This run uses the ASAP7 PDK with modified .lib files. The gates' delay, capacitance and power values were changed, so the results differ from those of the original ASAP7. The other PDK files (.lef, .gds, wire RC) are unchanged.

==> src/rtl/hidden_stream_sequencer.sv <==
// hidden_stream_sequencer: feeds one inference's hidden-layer activations into the
// hidden-to-output accumulator. Each accepted value is presented with its 1-based node
// index while mult_en is pulsed for MULT_HOLD cycles, then held low for MULT_GAP cycles.
// After the last node the sequencer waits for the accumulator's final_flag, with a
// timeout that completes with a sticky error.
module hidden_stream_sequencer #(
    parameter int unsigned HIDDEN_NODES  = 3000,
    parameter int unsigned MULT_HOLD     = 6,
    parameter int unsigned MULT_GAP      = 2,
    parameter int unsigned FINAL_TIMEOUT = 16
) (
    input  logic               clk,
    input  logic               rst,
    input  logic               start,
    input  logic               h_valid,
    input  logic signed [31:0] h_data,
    output logic               h_ready,
    input  logic               final_flag,
    output logic [12:0]        node_index,
    output logic signed [31:0] hidden_node,
    output logic               mult_en,
    output logic               busy,
    output logic               done,
    output logic               err
);

    // One shared cycle counter times HOLD, GAP and the WAIT_FINAL timeout.
    localparam int unsigned HoldGapMax = (MULT_HOLD > MULT_GAP) ? MULT_HOLD : MULT_GAP;
    localparam int unsigned CntMax     = (HoldGapMax > FINAL_TIMEOUT) ? HoldGapMax
                                                                      : FINAL_TIMEOUT;
    localparam int unsigned CntW       = $clog2(CntMax + 1);

    localparam logic [CntW-1:0] HoldLast    = CntW'(MULT_HOLD - 1);
    localparam logic [CntW-1:0] GapLast     = CntW'(MULT_GAP - 1);
    localparam logic [CntW-1:0] TimeoutLast = CntW'(FINAL_TIMEOUT - 1);
    localparam logic [12:0]     LastNode    = 13'(HIDDEN_NODES);

    typedef enum logic [2:0] {
        StIdle,
        StClear,
        StFetch,
        StHold,
        StGap,
        StWaitFinal,
        StDone
    } state_e;

    state_e             state_q, state_d;
    logic [CntW-1:0]    cnt_q, cnt_d;
    logic [12:0]        node_q, node_d;
    logic signed [31:0] hid_q, hid_d;
    logic               seen_q, seen_d;
    logic               err_q, err_d;
    logic               mult_en_q, mult_en_d;
    logic               h_ready_q, h_ready_d;
    logic               busy_q, busy_d;
    logic               done_q, done_d;

    logic handshake;
    logic at_last;

    assign handshake = h_valid & h_ready_q;
    assign at_last   = (node_q == LastNode);

    // Next-state, datapath updates and registered-output precomputation.
    always_comb begin
        state_d = state_q;
        cnt_d   = cnt_q;
        node_d  = node_q;
        hid_d   = hid_q;
        seen_d  = seen_q;
        err_d   = err_q;

        unique case (state_q)
            StIdle: begin
                // node_index keeps its last value here so finished results survive.
                if (start) begin
                    state_d = StClear;
                    err_d   = 1'b0;
                    node_d  = '0;
                    seen_d  = 1'b0;
                    cnt_d   = '0;
                end
            end

            StClear: begin
                state_d = StFetch;
                cnt_d   = '0;
            end

            StFetch: begin
                if (handshake) begin
                    hid_d   = h_data;
                    // Saturate rather than wrap; GAP routes to WAIT_FINAL at the last node.
                    if (!at_last) begin
                        node_d = node_q + 13'd1;
                    end
                    cnt_d   = '0;
                    state_d = StHold;
                end
            end

            StHold: begin
                if (cnt_q == HoldLast) begin
                    cnt_d   = '0;
                    state_d = StGap;
                end else begin
                    cnt_d = cnt_q + 1'b1;
                end
            end

            StGap: begin
                if (cnt_q == GapLast) begin
                    cnt_d   = '0;
                    state_d = at_last ? StWaitFinal : StFetch;
                end else begin
                    cnt_d = cnt_q + 1'b1;
                end
            end

            StWaitFinal: begin
                if (seen_q) begin
                    state_d = StDone;
                    cnt_d   = '0;
                end else if (cnt_q == TimeoutLast) begin
                    state_d = StDone;
                    err_d   = 1'b1;
                    cnt_d   = '0;
                end else begin
                    cnt_d = cnt_q + 1'b1;
                end
            end

            StDone: begin
                state_d = StIdle;
            end

            default: begin
                state_d = StIdle;
            end
        endcase

        // Remember the accumulator's last-node indication until WAIT_FINAL consumes it.
        if (final_flag && at_last &&
            (state_q == StHold || state_q == StGap || state_q == StWaitFinal)) begin
            seen_d = 1'b1;
        end

        // Outputs are registered copies of what the next state implies.
        mult_en_d = (state_d == StHold);
        h_ready_d = (state_d == StFetch);
        busy_d    = (state_d != StIdle);
        done_d    = (state_d == StDone);
    end

    // State and registered outputs, asynchronously cleared.
    always_ff @(posedge clk or posedge rst) begin
        if (rst) begin
            state_q   <= StIdle;
            cnt_q     <= '0;
            node_q    <= '0;
            hid_q     <= '0;
            seen_q    <= 1'b0;
            err_q     <= 1'b0;
            mult_en_q <= 1'b0;
            h_ready_q <= 1'b0;
            busy_q    <= 1'b0;
            done_q    <= 1'b0;
        end else begin
            state_q   <= state_d;
            cnt_q     <= cnt_d;
            node_q    <= node_d;
            hid_q     <= hid_d;
            seen_q    <= seen_d;
            err_q     <= err_d;
            mult_en_q <= mult_en_d;
            h_ready_q <= h_ready_d;
            busy_q    <= busy_d;
            done_q    <= done_d;
        end
    end

    assign node_index  = node_q;
    assign hidden_node = hid_q;
    assign mult_en     = mult_en_q;
    assign h_ready     = h_ready_q;
    assign busy        = busy_q;
    assign done        = done_q;
    assign err         = err_q;

endmodule

==> config.mk <==
export PLATFORM = asap7
export DESIGN_NAME = hidden_stream_sequencer
export DESIGN_NICKNAME = d
export VERILOG_FILES = /design/src/rtl/hidden_stream_sequencer.sv
export SDC_FILE = /design/constraint.sdc
export NUM_CORES = 1
export LEC_CHECK = 0
export BUFFER_PORTS_ARGS = -buffer_cell BUFx2_ASAP7_75t_R
export CAP_MARGIN = 5
export CORE_MARGIN = 1.2
export CORE_UTILIZATION = 30
export CORNER = TC
export CTS_CLUSTER_SIZE = 16
export DETAILED_ROUTE_END_ITERATION = 6
export GPL_TIMING_DRIVEN = 0
export PLACE_DENSITY = 0.6
export SETUP_SLACK_MARGIN = 2.0
export SYNTH_ARGS = -nofsm -noshare
export SYNTH_HDL_FRONTEND = slang
export SYNTH_SLANG_ARGS = --single-unit
export TC_NLDM_LIB_FILES = /design/modified/asap7sc7p5t_AO_RVT_TT_nldm_211120.lib /design/modified/asap7sc7p5t_INVBUF_RVT_TT_nldm_220122.lib /design/modified/asap7sc7p5t_OA_RVT_TT_nldm_211120.lib /design/modified/asap7sc7p5t_SIMPLE_RVT_TT_nldm_211120.lib /design/modified/asap7sc7p5t_SEQ_RVT_TT_nldm_220123.lib
==> constraint.sdc <==
# times in ps, capacitances in fF
create_clock -name clk -period 480 [get_ports clk]
set_input_delay 48 -clock clk [delete_from_list [all_inputs] [get_ports clk]]
set_output_delay 48 -clock clk [all_outputs]
set_load 1 [all_outputs]
==> asap7_excerpts/config.mk <==
# From asap7/config.mk (excerpt)
# A value set with ?= is a default, which the design's own settings replace.
export DONT_USE_CELLS          = *x1p*_ASAP7* *xp*_ASAP7*
export DONT_USE_CELLS          += SDF* ICG*
export IO_PLACER_H             ?= M4
export IO_PLACER_V             ?= M5
export MIN_ROUTING_LAYER       ?= M2
export MIN_CLK_ROUTING_LAYER   ?= M4
export MAX_ROUTING_LAYER       ?= M7
==> asap7_excerpts/tech.lef <==
# From asap7/lef/asap7_tech_1x_201209.lef (excerpt)
LAYER M2
  TYPE ROUTING ;
  DIRECTION HORIZONTAL ;
  WIDTH 0.018 ;
  PITCH 0.045 0.036 ;
END M2
LAYER M3
  TYPE ROUTING ;
  DIRECTION VERTICAL ;
  PITCH 0.036 ;
  WIDTH 0.018 ;
END M3
LAYER M4
  TYPE ROUTING ;
  DIRECTION HORIZONTAL ;
  PITCH 0.048 ;
  WIDTH 0.024 ;
END M4
LAYER M5
  TYPE ROUTING ;
  DIRECTION VERTICAL ;
  PITCH 0.048 ;
  WIDTH 0.024 ;
END M5
LAYER M6
  TYPE ROUTING ;
  DIRECTION HORIZONTAL ;
  PITCH 0.064 ;
  WIDTH 0.032 ;
END M6
LAYER M7
  TYPE ROUTING ;
  DIRECTION VERTICAL ;
  PITCH 0.064 ;
  WIDTH 0.032 ;
  TYPE ROUTING ;
  DIRECTION VERTICAL ;
END M7
# From asap7/lef/asap7sc7p5t_28_R_1x_220121a.lef (excerpt)
SITE asap7sc7p5t
  CLASS CORE ;
  SIZE 0.054 BY 0.270 ;
END asap7sc7p5t
==> asap7_excerpts/setRC.tcl <==
# From asap7/setRC.tcl (excerpt)
# Resistance in kohm and capacitance in fF, per um of wire. Final timing uses extracted values instead.
set_layer_rc -layer M2 -resistance 4.62311E-02 -capacitance 1.84542E-01
set_layer_rc -layer M3 -resistance 3.63251E-02 -capacitance 1.53955E-01
set_layer_rc -layer M4 -resistance 2.03083E-02 -capacitance 1.89434E-01
set_layer_rc -layer M5 -resistance 1.93005E-02 -capacitance 1.71593E-01
set_layer_rc -layer M6 -resistance 1.18619E-02 -capacitance 1.76146E-01
set_layer_rc -layer M7 -resistance 1.25311E-02 -capacitance 1.47030E-01
set_wire_rc -signal -resistance 3.23151E-02 -capacitance 1.73323E-01
set_wire_rc -clock -resistance 5.13971E-02 -capacitance 1.44549E-01
==> asap7_excerpts/modified/cells.lib <==
/* Modified .lib (not the original ASAP7 values) */
/* Excerpt of the modified library that the flow read. Cells: for some kinds of gate, the type with
   the most instances after synthesis of the first run. Some cells of the worst setup path after
   synthesis of the first run are included. Delay tables are given for some arcs of that path, cut
   to the rows and columns near its slews and loads. Of an arc's conditions, only those that set its
   delay on the path are kept. Further tables are examples, with their first few index points only.
   All files have the units and conditions of the first. Other cells, attributes and tables are
   omitted. */
/* /design/modified/asap7sc7p5t_AO_RVT_TT_nldm_211120.lib (modified) */
library (asap7sc7p5t_AO_RVT_TT_nldm_211120) {
  delay_model : table_lookup;
  capacitive_load_unit (1,ff);
  leakage_power_unit : "1pW";
  time_unit : "1ps";
  voltage_unit : "1V";
  nom_voltage : 0.7;
  lu_table_template (delay_template_7x7_x1) {
    variable_1 : input_net_transition;
    variable_2 : total_output_net_capacitance;
  }
  cell (AO21x1_ASAP7_75t_R) {
    area : 0.08748;
    leakage_power () {
      value : 59.4532;
    }
    pin (Y) {
      direction : output;
      function : "(A1 * A2) + (B)";
    }
    pin (A1) {
      direction : input;
      capacitance : 0.644989;
    }
    pin (A2) {
      direction : input;
      capacitance : 0.661223;
    }
    pin (B) {
      direction : input;
      capacitance : 0.662055;
    }
  }
  cell (AO221x2_ASAP7_75t_R) {
    area : 0.16038;
    pin (Y) {
      direction : output;
      function : "(A1 * A2) + (B1 * B2) + (C)";
      timing () {
        related_pin : "C";
        timing_sense : positive_unate;
        timing_type : combinational;
        when : "(A1 * !A2 * !B1 * !B2)";
        cell_rise (delay_template_7x7_x1) {
          index_1 ("10, 20, 40, 80");
          index_2 ("1.44, 2.88");
          values ( \
            "23.3199, 27.0017", \
            "26.9995, 30.6542", \
            "33.5835, 37.2818", \
            "43.01, 46.9058" \
          );
        }
      }
    }
    pin (A1) {
      direction : input;
      capacitance : 0.546766;
    }
    pin (A2) {
      direction : input;
      capacitance : 0.507075;
    }
    pin (B1) {
      direction : input;
      capacitance : 0.600368;
    }
    pin (B2) {
      direction : input;
      capacitance : 0.562271;
    }
    pin (C) {
      direction : input;
      capacitance : 0.558288;
    }
  }
}
/* /design/modified/asap7sc7p5t_INVBUF_RVT_TT_nldm_220122.lib (modified) */
library (asap7sc7p5t_INVBUF_RVT_TT_nldm_211120) {
  lu_table_template (delay_template_7x7_x1) {
    variable_1 : input_net_transition;
    variable_2 : total_output_net_capacitance;
  }
  cell (BUFx2_ASAP7_75t_R) {
    area : 0.0729;
    leakage_power () {
      value : 88.6769;
    }
    pin (Y) {
      direction : output;
      function : "A";
      timing () {
        related_pin : "A";
        timing_sense : positive_unate;
        timing_type : combinational;
        cell_rise (delay_template_7x7_x1) {
          index_1 ("5, 10, 20");
          index_2 ("1.44, 2.88, 5.76");
          values ( \
            "17.6533, 21.1095, 27.3377", \
            "19.5063, 22.89, 29.2323", \
            "22.8739, 26.2805, 32.4812" \
          );
        }
      }
    }
    pin (A) {
      direction : input;
      capacitance : 0.55565;
    }
  }
  cell (INVx1_ASAP7_75t_R) {
    area : 0.04374;
    leakage_power () {
      value : 23.533;
    }
    pin (Y) {
      direction : output;
      function : "!A";
      timing () {
        related_pin : "A";
        timing_sense : negative_unate;
        timing_type : combinational;
        cell_rise (delay_template_7x7_x1) {
          index_1 ("20, 40, 80");
          index_2 ("0.72, 1.44");
          values ( \
            "19.2447, 25.3459", \
            "26.0452, 34.3597", \
            "34.9991, 46.6847" \
          );
        }
      }
    }
    pin (A) {
      direction : input;
      capacitance : 0.619928;
    }
  }
}
/* /design/modified/asap7sc7p5t_OA_RVT_TT_nldm_211120.lib (modified) */
library (asap7sc7p5t_OA_RVT_TT_nldm_211120) {
  lu_table_template (delay_template_7x7_x1) {
    variable_1 : input_net_transition;
    variable_2 : total_output_net_capacitance;
  }
  power_lut_template (power_template_7x7_x1) {
    variable_1 : input_transition_time;
    variable_2 : total_output_net_capacitance;
  }
  cell (OA21x2_ASAP7_75t_R) {
    area : 0.10206;
    leakage_power () {
      value : 158.262;
    }
    pin (Y) {
      direction : output;
      function : "(A1 * B) + (A2 * B)";
      timing () {
        related_pin : "A1";
        timing_sense : positive_unate;
        timing_type : combinational;
        cell_rise (delay_template_7x7_x1) {
          index_1 ("5, 10");
          index_2 ("1.44, 2.88");
          values ( \
            "31.7627, 37.3162", \
            "34.0529, 39.6026" \
          );
        }
      }
      internal_power () {
        related_pin : "B";
        when : "(!A1 * A2)";
        rise_power (power_template_7x7_x1) {
          index_1 ("5, 10");
          index_2 ("1.44, 2.88, 5.76");
          values ( \
            "0.16305, 0.17093, 0.178924", \
            "0.159574, 0.167216, 0.175415" \
          );
        }
      }
    }
    pin (A1) {
      direction : input;
      capacitance : 0.782104;
    }
    pin (A2) {
      direction : input;
      capacitance : 0.824696;
    }
    pin (B) {
      direction : input;
      capacitance : 0.807442;
    }
  }
}
/* /design/modified/asap7sc7p5t_SIMPLE_RVT_TT_nldm_211120.lib (modified) */
library (asap7sc7p5t_SIMPLE_RVT_TT_nldm_211120) {
  lu_table_template (delay_template_7x7_x1) {
    variable_1 : input_net_transition;
    variable_2 : total_output_net_capacitance;
  }
  power_lut_template (power_template_7x7_x1) {
    variable_1 : input_transition_time;
    variable_2 : total_output_net_capacitance;
  }
  cell (AND3x1_ASAP7_75t_R) {
    area : 0.08748;
    leakage_power () {
      value : 48.3648;
    }
    pin (Y) {
      direction : output;
      function : "(A * B * C)";
    }
    pin (A) {
      direction : input;
      capacitance : 0.666423;
    }
    pin (B) {
      direction : input;
      capacitance : 0.624907;
    }
    pin (C) {
      direction : input;
      capacitance : 0.624088;
    }
  }
  cell (AND5x1_ASAP7_75t_R) {
    area : 0.11664;
    pin (Y) {
      direction : output;
      function : "(A * B * C * D * E)";
      timing () {
        related_pin : "E";
        timing_sense : positive_unate;
        timing_type : combinational;
        cell_rise (delay_template_7x7_x1) {
          index_1 ("20, 40, 80");
          index_2 ("5.76, 11.52");
          values ( \
            "122.624, 168.282", \
            "127.577, 173.27", \
            "135.498, 181.289" \
          );
        }
      }
    }
    pin (A) {
      direction : input;
      capacitance : 0.582463;
    }
    pin (B) {
      direction : input;
      capacitance : 0.528458;
    }
    pin (C) {
      direction : input;
      capacitance : 0.527409;
    }
    pin (D) {
      direction : input;
      capacitance : 0.529035;
    }
    pin (E) {
      direction : input;
      capacitance : 0.570677;
    }
  }
  cell (NAND3x1_ASAP7_75t_R) {
    area : 0.16038;
    leakage_power () {
      value : 88.9094;
    }
    pin (Y) {
      direction : output;
      function : "(!A) + (!B) + (!C)";
      timing () {
        related_pin : "A";
        timing_sense : negative_unate;
        timing_type : combinational;
        cell_rise (delay_template_7x7_x1) {
          index_1 ("5, 10, 20");
          index_2 ("0.72, 1.44");
          values ( \
            "13.1215, 17.4312", \
            "15.3337, 19.668", \
            "19.863, 24.3563" \
          );
        }
      }
    }
    pin (A) {
      direction : input;
      capacitance : 1.81101;
    }
    pin (B) {
      direction : input;
      capacitance : 1.76446;
    }
    pin (C) {
      direction : input;
      capacitance : 1.6912;
    }
  }
  cell (NOR2x1_ASAP7_75t_R) {
    area : 0.08748;
    leakage_power () {
      value : 67.2915;
    }
    pin (Y) {
      direction : output;
      function : "(!A * !B)";
      timing () {
        related_pin : "A";
        timing_sense : negative_unate;
        timing_type : combinational;
        cell_rise (delay_template_7x7_x1) {
          index_1 ("5, 10");
          index_2 ("0.72, 1.44, 2.88");
          values ( \
            "16.808, 21.8891, 31.8988", \
            "19.5311, 24.6522, 34.7139" \
          );
        }
      }
    }
    pin (A) {
      direction : input;
      capacitance : 1.19162;
    }
    pin (B) {
      direction : input;
      capacitance : 1.21044;
    }
  }
  cell (OR2x2_ASAP7_75t_R) {
    area : 0.08748;
    leakage_power () {
      value : 114.141;
    }
    pin (Y) {
      direction : output;
      function : "(A) + (B)";
      internal_power () {
        related_pin : "B";
        rise_power (power_template_7x7_x1) {
          index_1 ("5, 10, 20");
          index_2 ("1.44, 2.88");
          values ( \
            "0.138686, 0.145758", \
            "0.135534, 0.142553", \
            "0.128759, 0.133775" \
          );
        }
      }
    }
    pin (A) {
      direction : input;
      capacitance : 0.668866;
    }
    pin (B) {
      direction : input;
      capacitance : 0.687408;
    }
  }
  cell (OR3x2_ASAP7_75t_R) {
    area : 0.10206;
    pin (Y) {
      direction : output;
      function : "(A) + (B) + (C)";
      timing () {
        related_pin : "A";
        timing_sense : positive_unate;
        timing_type : combinational;
        cell_fall (delay_template_7x7_x1) {
          index_1 ("20, 40, 80");
          index_2 ("5.76, 11.52");
          values ( \
            "83.8884, 103.57", \
            "94.722, 114.366", \
            "113.091, 133.133" \
          );
        }
      }
    }
    pin (A) {
      direction : input;
      capacitance : 0.780727;
    }
    pin (B) {
      direction : input;
      capacitance : 0.727468;
    }
    pin (C) {
      direction : input;
      capacitance : 0.76622;
    }
  }
  cell (TIEHIx1_ASAP7_75t_R) {
    area : 0.04374;
    leakage_power () {
      value : 0.815455;
    }
    pin (H) {
      direction : output;
      function : "1";
    }
  }
  cell (XNOR2x2_ASAP7_75t_R) {
    area : 0.16038;
    leakage_power () {
      value : 118.269;
    }
    pin (Y) {
      direction : output;
      function : "(A * B) + (!A * !B)";
      timing () {
        related_pin : "A";
        timing_sense : positive_unate;
        timing_type : combinational;
        when : "B";
        cell_rise (delay_template_7x7_x1) {
          index_1 ("5, 10");
          index_2 ("1.44, 2.88");
          values ( \
            "27.9301, 32.6437", \
            "29.4028, 34.1157" \
          );
        }
      }
    }
    pin (A) {
      direction : input;
      capacitance : 0.982382;
    }
    pin (B) {
      direction : input;
      capacitance : 0.949751;
    }
  }
}
/* /design/modified/asap7sc7p5t_SEQ_RVT_TT_nldm_220123.lib (modified) */
library (asap7sc7p5t_SEQ_RVT_TT_nldm_220123) {
  lu_table_template (delay_template_7x7) {
    variable_1 : input_net_transition;
    variable_2 : total_output_net_capacitance;
  }
  power_lut_template (passive_power_template_7x1) {
    variable_1 : input_transition_time;
  }
  cell (DFFASRHQNx1_ASAP7_75t_R) {
    area : 0.37908;
    leakage_power () {
      value : 199.103;
    }
    pin (QN) {
      direction : output;
      function : "IQN";
      timing () {
        related_pin : "CLK";
        timing_sense : non_unate;
        timing_type : rising_edge;
        cell_fall (delay_template_7x7) {
          index_1 ("5, 10");
          index_2 ("1.44, 2.88, 5.76, 11.52");
          values ( \
            "105.802, 122.333, 146.774, 186.113", \
            "108.941, 125.481, 149.922, 189.269" \
          );
        }
      }
    }
    pin (CLK) {
      direction : input;
      capacitance : 0.629543;
      internal_power () {
        when : "(!D * !RESETN * !SETN * !QN)";
        rise_power (passive_power_template_7x1) {
          index_1 ("5, 10, 20");
          values ( \
            "0.320417, 0.31693, 0.311074" \
          );
        }
      }
    }
    pin (D) {
      direction : input;
      capacitance : 0.763883;
    }
    pin (RESETN) {
      direction : input;
      capacitance : 1.00611;
    }
    pin (SETN) {
      direction : input;
      capacitance : 1.46805;
    }
    ff (IQN,IQNN) {
      clear : "!SETN";
      clocked_on : "CLK";
      next_state : "!D";
      preset : "!RESETN";
    }
  }
}
Results with the modified .lib:
Cells and area after synthesis of the first run, for the excerpt's cell types
cells by type
  cell type                      count  area of all instances (sq um)
  INVx1                          63     2.756
  DFFASRHQNx1                    59     22.366
  OA21x2                         39     3.980
  OR2x2                          36     3.149
  AND3x1                         12     1.050
  AO21x1                         12     1.050
  NOR2x1                         9      0.787
  BUFx2                          6      0.437
  OR3x2                          3      0.306
  AND5x1                         2      0.233
  AO221x2                        1      0.160
  NAND3x1                        1      0.160
  XNOR2x2                        1      0.160
  TIEHIx1                        1      0.044
  types not in the excerpt (22)  73     7.757
  all cells                      318    44.396

Worst setup path after synthesis of the first run, arc by arc
Ideal clock, no wire load.

launch
  path type = flip-flop to flip-flop
  launch clock arrival = 0.0 ps

arcs
  cell type    arc        edges         input slew (ps)  load capacitance (fF)  arc delay (ps)  output arrival (ps)
  DFFASRHQNx1  CLK -> QN  rise -> fall  0.0              3.27                   122.5           122.5
  OR3x2        A -> Y     fall -> fall  74.0             5.82                   110.5           233.0
  OR3x1        B -> Y     fall -> fall  54.6             3.65                   89.8            322.8
  INVx1        A -> Y     fall -> rise  57.5             1.39                   39.1            362.0
  AND5x1       E -> Y     rise -> rise  45.0             0.55                   87.2            449.2
  AO221x2      C -> Y     rise -> rise  32.0             0.76                   29.2            478.4

at the end point
  data arrival time = 478.4 ps
  data required time = 438.7 ps
  path slack = -39.7 ps

Results with the modified .lib:
==> results.tsv, run 1 <==
stage	metric	value	unit
job	Max Cap Viol	0	
critical_path	highest net fanout along the worst path	4	
placed_design	hpwl dp	763	um
power	Int Pwr	0.455	mW
global_route	gr usage total	0.0626	
timing	Min Hold Slack	10.5	ps
critical_path	Critical Path Start Type	flip-flop	
synthesis	largest family of logic cells by synthesized area	simple AND/OR/NAND/NOR gates	
critical_path	R2R Setup Slk	0.3	ps
final_layout	nets	559	
final_layout	fill count	791	
synthesis	Yosys reg bits	59	
synthesis	Unique masters post-synth	36	
clock_tree	CTS Buffer Depth	2	
synthesis	Synth async-reset ratio	1.00	
route	Routed WL	1070	um
power	Power Dens Cells	11300	mW/mm^2
power	clock group share of total power	0.162	
synthesis	xor-xnor portion of the synthesized cell area	0.00722	
critical_path	critical path type	reg2reg	
die	die footprint	212	um^2
synthesis	Post-Syn Area	44.4	um^2
clock_tree	Clk Latency, worst-skew pair	66	ps
die	IO Pins	87	
critical_path	crit end category	flip-flop	
placed_design	worst slack at placement	-77.0	ps
timing	minimum clock period	480	ps
run_status	outcome	completed	
final_layout	Antenna diodes	0	
route	Vias	3701	
timing	unrepaired setup endpoints after global routing	true	
power	sequential power share	0.372	
global_route	vias in the first global route	3407	
critical_path	CP dominant cell by count	OR3x2	
critical_path	Crit path max-delay family	simple AND/OR/NAND/NOR gates	
synthesis	Synth area leader	DFFASRHQNx1	
timing	Final period util	0.999	
die	Die Height	14.6	um
die	std cell rows	44	
critical_path	Stages on worst setup path	6	
die	Die Width	14.6	um
route	DR DRC count	0	
route	wire per inst	1.74	um
synthesis	post-synthesis sequential area ratio	0.504	
timing	slew margin rel.	0.718	
global_route	remaining global-route overflow	0	
power	peak supply drop	1990	uV
placed_design	RePlAce Congestion	0.503	
synthesis	yosys warns	1	
final_layout	Area Overhead vs Synth	41.6	%
critical_path	critical path's slowest cell	DFFASRHQNx1	
timing	Slew @ Worst Pin	90.1	ps
critical_path	critical-path cell list	BUFx3 > AND3x1 > AND2x6 > AO21x1 > OR3x2 > OR3x2	
timing	Clock Skew	4.18	ps
critical_path	CP max stage delay	131	ps
critical_path	Reg2Reg Depth	6	
synthesis	Syn Inst Count	318	
power	Leak	35.8	nW
route	ANT nets after route	0	
clock_tree	clock sinks	59	
final_layout	most frequent cells in the layout	92 x BUFx2, 63 x INVx1, 59 x DFFASRHQNx1, 59 x TIEHIx1, 44 x BUFx3	
final_layout	Final Cell Area	62.9	um^2
global_route	global-route wire length before repair	1700	um
clock_tree	H-tree depth	3	
critical_path	Worst Path Buf+Inv	1	
timing	final setup fails	0	
placed_design	Buffers on Ports	86	
die	initial core utilization	0.309	
critical_path	FF-to-FF End	busy	
synthesis	Primary FF master, synth	DFFASRHQNx1	
synthesis	Synth area leaders	DFFASRHQNx1 50%, OA21x2 9.0%, OR2x2 7.1%, INVx1 6.2%, AO221x1 2.6%	
global_route	pin count of the biggest net entering global routing	26	
clock_tree	number of buffers created by CTS	9	
route	DR iter-0 viols	117	
synthesis	share of the synthesized area in the top cell type	0.504	
min_path	worst hold path type	in2async	
critical_path	Critical Path AT	533	ps
power	switching fraction of total power	0.361	
timing	Slew Limit Fails	0	
route	number of vias per cell	6.03	
critical_path	worst path required time	534	ps
clock_tree	CTS clk-pin slew, worst paths	25	ps
die	CORE AREA	144	um^2
route	TritonRoute pass-1 iters	4	
critical_path	launching point of the worst reg2reg path	state_q[2]	
synthesis	Compound-Gate Fraction of Synth Area	0.184	
synthesis	Simple-Gate Fraction of Synth Area	0.213	
timing	final setup margin	0.341	ps
clock_tree	CTS tree	built	
power	Pwr Total	0.713	mW
placed_design	DP Area	56.5	um^2
power	sw power	0.258	mW
final_layout	commonest non-fill, non-tap cell in the layout	BUFx2	
timing	Fmax	2080	MHz
synthesis	syn avg cell area	0.140	um^2
power	combinational power share	0.466	
final_layout	layout cell share with drive strength beyond 1	0.511	
synthesis	Adder-Cell Fraction of Synth Area	0	
timing	Final Hold Fails	0	
clock_tree	CTS root buffer	BUFx4	
-- cell type report --
cell class                 instances  area, um^2  share of cell area
tap                               88        2.57              0.0408
sequential                        59        22.4               0.356
buffer                            10       0.933              0.0148
timing repair buffer             136        11.4               0.181
multi-input combinational        178        18.2               0.289
tie                               59        2.58              0.0410
clock buffer                      12        1.53              0.0243
clock inverter                     3       0.190             0.00301
inverter                          69        3.16              0.0503
-- registers in the layout, summed over array words and instances, names as in the netlist --
name	count
cnt_q	5
busy	1
state_q	3
h_ready	1
hidden_node	32
mult_en	1
seen_q	1
node_index	13
done	1
err	1
-- power by group through the flow --
stage	Clock, mW	Sequential, mW	Combinational [mW]
5_1_grt	0.123	0.268	0.349
6_report	0.115	0.266	0.332
4_1_cts	0.118	0.267	0.325
2_1_floorplan	0	0.276	0.220
3_3_place_gp	0	0.279	0.292
3_5_place_dp	0	0.278	0.295
-- logic make-up after synthesis --
kind of cell	after synthesis
other cells	1
buf+inv	80
flops	59
xor+xnor	2
simple gates	101
compound gates	75
-- Yosys cell counts (2+ instances only) --
cell type and instances:
NOR2x1 9, AO21x1 12, INVx1 63, OA211x2 7
OA21x2 39, AND2x2 7, OR3x1 10, AOI21x1 3
OR5x1 2, AND3x1 12, DFFASRHQNx1 59, BUFx2 6
AO32x1 2, AND5x1 2, OR3x2 3, OR4x1 7
AND4x1 7, BUFx3 4, OR2x2 36, AO221x1 8
INVx2 5
-- layer usage --
layer	vias up	track usage	wire length, um
M1	1399	-	-
M2	2025	0.145	447
M3	226	0.115	479
M4	51	0.0234	95
M5	0	0.0238	47
M6	0	0	0
M7	-	0	0
-- worst register-to-register path: cells and delay by family (launching register included) --
family / cells / stage delay (ps)
simple gates: 4 / 272
flops: 1 / 131
buf+inv: 1 / 38
compound gates: 1 / 26
-- worst max path at each step --
stage,slack (ps),end,start
6_report,0.3,busy,state_q[2]
3_3_place_gp,-76,node_index[7],state_q[0]
4_1_cts,2,node_index[9],node_index[5]
5_1_grt,-11,node_index[8],state_q[0]
2_1_floorplan,-34,node_index[9],node_index[4]
3_5_place_dp,-77,node_index[7],state_q[0]
-- stage by stage --
step / TNS, ps / util / instances
after floorplan: -193 / - / 376
after global placement: -2009 / 0.389 / 550
after detailed placement: -2139 / 0.393 / 552
after CTS: 0 / 0.433 / 607
after global routing: -32.3 / 0.438 / 614
final: 0 / 0.438 / 614
-- what timing repair did --
action,4_1_cts,5_1_grt
setup buffers,38,8
endpoints found under the setup margin,50,43
hold buffers,2,0
endpoints found under the hold margin,16,0
gates resized for setup,4,3
pin swaps,11,14
Power figures use the tool's default switching activity.
==> inputs of run 2 (changes only) <==
CORE_ASPECT_RATIO = 1.25   (was not set)
Results with the modified .lib:
==> run 2 against run 1 <==
Compared with the run above:
- design area up 3.3%
- clock skew is 0.35 ps higher
- total power grew 8.5%
- via count increased by 1.8%
- critical path depth stayed put
- sequential share of layout area shrank 1.1 points
- critical endpoint is now node_index[8]
==> results.tsv, run 2 (synthesis gave the netlist of run 1 again) <==
stage	metric	value	unit	change
run_status	outcome	completed		
route	DR DRC count	0		unchanged
die	die footprint	212	um^2	+0.17%
timing	minimum clock period	473	ps	-6.44 ps
power	switching fraction of total power	0.338		-0.0232
clock_tree	H-tree depth	3		unchanged
final_layout	nets	563		+0.72%
power	sw power	0.262	mW	+1.6%
placed_design	hpwl dp	781	um	+2.3%
global_route	vias in the first global route	3377		-0.88%
critical_path	critical path type	reg2reg		
final_layout	most frequent cells in the layout	89 x BUFx2, 63 x INVx1, 59 x DFFASRHQNx1, 59 x TIEHIx1, 51 x BUFx3		
power	peak supply drop	5600	uV	+180%
route	Routed WL	1090	um	+1.8%
power	Leak	38.2	nW	+6.6%
final_layout	max reg flops	32		unchanged
timing	slew margin rel.	0.720		+0.00130
global_route	M2 GRT Util	0.135		-0.00994
timing	final setup margin	6.78	ps	+6.44 ps
route	number of vias per cell	5.99		-0.62%
timing	Slew Limit Fails	0		unchanged
die	Die Height	16	um	+9.9%
clock_tree	CTS root buffer	BUFx4		
critical_path	highest net fanout along the worst path	6		+2
die	CORE AREA	143	um^2	-0.57%
final_layout	Final Cell Area	65.0	um^2	+3.3%
route	wl on M2	414	um	-7.4%
clock_tree	CTS Buffer Depth	2		unchanged
critical_path	crit end category	flip-flop		
power	clock group share of total power	0.234		+0.072
clock_tree	CTS tree	built		
route	TritonRoute pass-1 iters	4		unchanged
critical_path	Critical Path Start Type	flip-flop		
job	Max Cap Viol	0		unchanged
clock_tree	Clk Latency, worst-skew pair	67	ps	about the same
placed_design	Buffers on Ports	86		unchanged
global_route	global-route wire length before repair	1700	um	+0.35%
placed_design	worst slack at placement	-73.7	ps	+3.31 ps
die	IO Pins	87		unchanged
route	wire length on M4	92	um	-3.2%
die	std cell rows	49		+11%
placed_design	DP Area	56.8	um^2	+0.52%
final_layout	Antenna diodes	0		unchanged
route	wire per inst	1.73	um	-0.65%
route	ANT nets after route	0		unchanged
critical_path	worst path required time	535	ps	about the same
route	Vias	3768		+1.8%
final_layout	commonest non-fill, non-tap cell in the layout	BUFx2		
placed_design	RePlAce Congestion	0.505		+0.48%
power	Pwr Total	0.774	mW	+8.5%
global_route	remaining global-route overflow	0		unchanged
power	Int Pwr	0.512	mW	+12%
power	combinational power share	0.422		-0.044
power	Power Dens Cells	11900	mW/mm^2	+5.1%
final_layout	layout cell share with drive strength beyond 1	0.518		+0.00648
timing	Final Hold Fails	0		unchanged
power	sequential power share	0.344		-0.028
clock_tree	number of buffers created by CTS	9		unchanged
route	M3 wire length	535	um	+12%
timing	Slew @ Worst Pin	89.7	ps	-0.416 ps
global_route	GR Util M3	0.124		+0.00821
clock_tree	CTS clk-pin slew, worst paths	25	ps	about the same
clock_tree	clock sinks	59		unchanged
timing	Fmax	2110	MHz	+1.4%
route	DR iter-0 viols	63		-46%
global_route	pin count of the biggest net entering global routing	27		+3.8%
final_layout	Area Overhead vs Synth	46.3	%	
timing	Clock Skew	4.54	ps	+0.355 ps
timing	final setup fails	0		unchanged
critical_path	Critical Path AT	528	ps	-5 ps
timing	Final period util	0.986		-0.0134
global_route	global route hottest layer	M2		
die	initial core utilization	0.311		+0.00176
timing	unrepaired setup endpoints after global routing	true		
global_route	M4 usage	0.0184		-0.00494
die	Die Width	13.3	um	-8.8%
global_route	gr usage total	0.0614		-0.00118
final_layout	fill count	746		-5.7%
min_path	worst hold path type	in2async		
run 2: cell types whose count changed in the layout (fill, tap and decap cells not counted), sizes merged:
cell  previous run  this run
BUF            158       165
INV             72        70
run 2: metal layers:
layer  vias up  part of all wire
M5           0             0.042
M6           0                 0
M3         237              0.49
M1        1408                 -
M4          52             0.084
M7           -                 0
M2        2071              0.38
run 2: area by class of cell:
cell class              instances  area, um^2  share of cell area
clock buffers                  15        3.08              0.0474
plain buffers                  11        1.15              0.0177
clock inverters                 1      0.0437            0.000673
repair buffers                139        11.5               0.177
tie cells                      59        2.58              0.0397
multi-input cells             178        18.2               0.280
well taps                      98        2.86              0.0440
flip-flops and latches         59        22.4               0.344
inverters                      69        3.16              0.0487
run 2: repair_timing:
item	CTS	global route
resized for setup	6	7
setup buffers	37	12
endpoints found under the hold margin	15	0
hold buffers	2	0
endpoints found under the setup margin	49	44
pin swaps	10	17
run 2: power groups by stage:
stage | clock network, mW | registers [mW] | logic [mW]
6_report | 0.181 | 0.266 | 0.327
5_1_grt | 0.189 | 0.268 | 0.343
4_1_cts | 0.184 | 0.266 | 0.324
3_5_place_dp | 0 | 0.278 | 0.296
3_3_place_gp | 0 | 0.279 | 0.292
2_1_floorplan | 0 | 0.276 | 0.220
run 2: final timing paths:
check | depth (start not counted) | startpoint | endpoint | slack [ps]
min in group clk | 3 | start | seen_q | 20
setup reg to reg | 6 | state_q[0] | node_index[8] | 7
setup / recovery | 6 | state_q[0] | node_index[8] | 7
max in group asynchronous | 6 | rst | cnt_q[1] | 350
hold / removal | 4 | rst | hidden_node[12] | 9
hold reg to reg | 2 | node_index[12] | node_index[12] | 125
run 2: worst max-delay path, cell delays in order, from the launching register on:
cell,delay (ps)
DFFASRHQNx1,125
INVx2,25
OR3x1,67
OR3x1,76
BUFx5,42
OR4x1,61
OA211x2,64
run 2: metrics by stage:
stage / hold slack, ps / TNS (ps) / util / instances
2_1_floorplan: 69.5 / -193 / - / 376
3_3_place_gp: 100 / -1966 / 0.393 / 560
3_5_place_dp: 53.2 / -1889 / 0.398 / 562
4_1_cts: 7.44 / 0 / 0.446 / 617
5_1_grt: 4.69 / -24.9 / 0.455 / 629
6_report: 8.63 / 0 / 0.455 / 629
==> inputs of run 3 (changes only) <==
CELL_PAD_IN_SITES_DETAIL_PLACEMENT = 1   (was not set)
CELL_PAD_IN_SITES_GLOBAL_PLACEMENT = 1   (was not set)
PLACE_DENSITY = 0.71   (was 0.6)
Results with the modified .lib:
==> run 3 against run 2 <==
Compared with the run above:
- sequential power hardly changed
- sequential cell count stayed put
- non-clock buffer count is 3 higher
- count of clock-buffer cells in the layout is 2 lower
- clock power is 18% lower
- global-route usage is 0.51 points higher
- die area stayed put
- largest power group unchanged
==> results.tsv, run 3 (synthesis gave the netlist of run 1 again) <==
stage	metric	value	unit	change
route	Routed WL	1150	um	+5.3%
critical_path	critical-path cell list	INVx2 > OR5x1 > AND2x2 > OR3x2 > OR3x2		
critical_path	FF-to-FF End	busy		
power	combinational power share	0.449		+0.027
die	IO Pins	87		unchanged
clock_tree	CTS root buffer	BUFx4		
global_route	global-route wire length before repair	1850	um	+9.0%
critical_path	worst path required time	534	ps	about the same
route	number of vias per cell	5.89		-1.7%
route	TritonRoute pass-1 iters	4		unchanged
critical_path	Reg2Reg Depth	5		-1
final_layout	fill count	995		+33%
critical_path	highest net fanout along the worst path	3		-3
die	Die Height	16	um	unchanged
critical_path	Crit path max-delay family	simple AND/OR/NAND/NOR gates		
route	wire length on M4	80	um	-13%
power	Pwr Total	0.749	mW	-3.3%
timing	final setup fails	0		unchanged
final_layout	nets	566		+0.53%
job	Max Cap Viol	0		unchanged
placed_design	RePlAce Congestion	0.510		+0.95%
critical_path	crit end category	flip-flop		
critical_path	CP dominant cell by count	OR3x2		
final_layout	commonest non-fill, non-tap cell in the layout	BUFx2		
route	ANT nets after route	0		unchanged
placed_design	hpwl dp	835	um	+6.9%
global_route	gr usage total	0.0665		+0.00506
power	sw power	0.265	mW	+1.2%
final_layout	layout cell share with drive strength beyond 1	0.522		+0.00458
final_layout	Antenna diodes	0		unchanged
route	DR iter-0 viols	45		-29%
die	Die Width	13.3	um	unchanged
final_layout	final core occ	0.453		-0.00184
route	DR DRC count	0		unchanged
timing	slew margin rel.	0.724		+0.00398
power	sequential power share	0.353		+0.009
placed_design	Buffers on Ports	86		unchanged
timing	Fmax	2110	MHz	about the same
min_path	worst hold path type	in2async		
critical_path	R2R Setup Slk	7	ps	about the same
critical_path	Worst Path Buf+Inv	1		-1
die	std cell rows	49		unchanged
run_status	outcome	completed		
route	Vias	3720		-1.3%
global_route	vias in the first global route	3640		+7.8%
timing	Clock Skew	4.60	ps	+0.0643 ps
clock_tree	clock sinks	59		unchanged
timing	unrepaired setup endpoints after global routing	true		
power	clock group share of total power	0.198		-0.036
die	initial core utilization	0.311		unchanged
critical_path	Critical Path Start Type	flip-flop		
final_layout	Area Overhead vs Synth	45.7	%	
clock_tree	Clk Latency, worst-skew pair	65	ps	about the same
final_layout	max reg flops	32		unchanged
final_layout	FF/Latch Area	22.4	um^2	unchanged
die	CORE AREA	143	um^2	unchanged
clock_tree	CTS clk-pin slew, worst paths	26	ps	about the same
route	wl on M2	451	um	+8.9%
final_layout	most frequent cells in the layout	89 x BUFx2, 63 x INVx1, 59 x DFFASRHQNx1, 59 x TIEHIx1, 51 x BUFx3		
power	switching fraction of total power	0.354		+0.0157
global_route	pin count of the biggest net entering global routing	25		-7.4%
timing	Final period util	0.986		about the same
critical_path	Critical Path AT	528	ps	about the same
clock_tree	number of buffers created by CTS	9		unchanged
critical_path	critical path type	reg2reg		
die	die footprint	212	um^2	unchanged
clock_tree	H-tree depth	3		unchanged
timing	Final Hold Fails	0		unchanged
clock_tree	CTS Buffer Depth	2		unchanged
power	Leak	37.9	nW	-0.72%
power	Power Dens Cells	11600	mW/mm^2	-2.9%
timing	minimum clock period	473	ps	+0.198 ps
critical_path	launching point of the worst reg2reg path	cnt_q[4]		
critical_path	critical path's slowest cell	DFFASRHQNx1		
timing	Min Hold Slack	5.99	ps	-2.63 ps
global_route	remaining global-route overflow	0		unchanged
critical_path	CP max stage delay	123	ps	about the same
route	M3 wire length	575	um	+7.5%
route	wire per inst	1.81	um	+4.8%
clock_tree	CTS tree	built		
final_layout	area of the multi-input gates	18.2	um^2	about the same
timing	Slew Limit Fails	0		unchanged
timing	Slew @ Worst Pin	88.5	ps	-1.27 ps
power	Int Pwr	0.484	mW	-5.6%
power	peak supply drop	4090	uV	-27%
[run 3: cell count changes in the layout (fill, tap and decap cells not counted)]
| cell | delta |
|---|---|
| BUFx24 | -2 |
| BUFx6f | +2 |
| INVx3 | +2 |
| BUFx4f | +1 |
| INVx2 | -1 |
| INVx5 | +1 |
| OR3x1 | -1 |
| OR3x2 | +1 |
[run 3: timing repair]
action                                 4_1_cts  5_1_grt
hold buffers                                 2        0
pin swaps                                   11       17
gates resized for setup                      6       10
setup endpoints to repair                   52       46
endpoints found under the hold margin       12        0
setup buffers                               39       13
[run 3: worst max-delay path by stage]
stage                  start             end  slack [ps]  depth (start not counted)
6_report            cnt_q[4]            busy           7                          5
3_5_place_dp      state_q[0]   node_index[6]         -75                          6
3_3_place_gp      state_q[0]   node_index[8]         -77                          6
2_1_floorplan  node_index[4]   node_index[9]         -34                          5
5_1_grt        node_index[4]  node_index[11]          -7                          6
4_1_cts        node_index[4]   node_index[9]           5                          7
[run 3: layer usage]
layer  track usage  vias up  share of wire
M1               -     1414              -
M2           0.148     2049           0.39
M3           0.135      207           0.50
M4          0.0183       50          0.070
M5          0.0220        0          0.035
M6               0        0              0
M7               0        -              0
[run 3: per-stage QoR]
step           worst slack [ps]  area (um^2)  cells  TNS, ps
3_3_place_gp              -77.1         56.1    560    -2049
2_1_floorplan             -34.5         47.0    376     -193
4_1_cts                    4.70         63.3    619        0
3_5_place_dp              -75.2         56.8    562    -2089
5_1_grt                   -7.20         64.7    632    -17.3
6_report                   6.58         64.7    632        0
[run 3: power groups by stage]
stage	Combinational (mW)	Sequential (mW)	Clock (mW)
5_1_grt	0.355	0.267	0.156
6_report	0.336	0.264	0.149
3_5_place_dp	0.298	0.278	0
3_3_place_gp	0.293	0.279	0
2_1_floorplan	0.220	0.276	0
4_1_cts	0.325	0.266	0.151
[run 3: tightest hold or removal path, delay by kind of cell]
family                 cells  cell delay, ps
buffers and inverters      4              91
[run 3: layout make-up]
class | count | share of cell area
Sequential cell | 59 | 0.346
Tap cell | 98 | 0.0442
Clock inverter | 3 | 0.00338
Inverter | 69 | 0.0491
Clock buffer | 13 | 0.0340
Multi-Input combinational cell | 178 | 0.281
Timing Repair Buffer | 142 | 0.185
Tie cell | 59 | 0.0399
Buffer | 11 | 0.0174
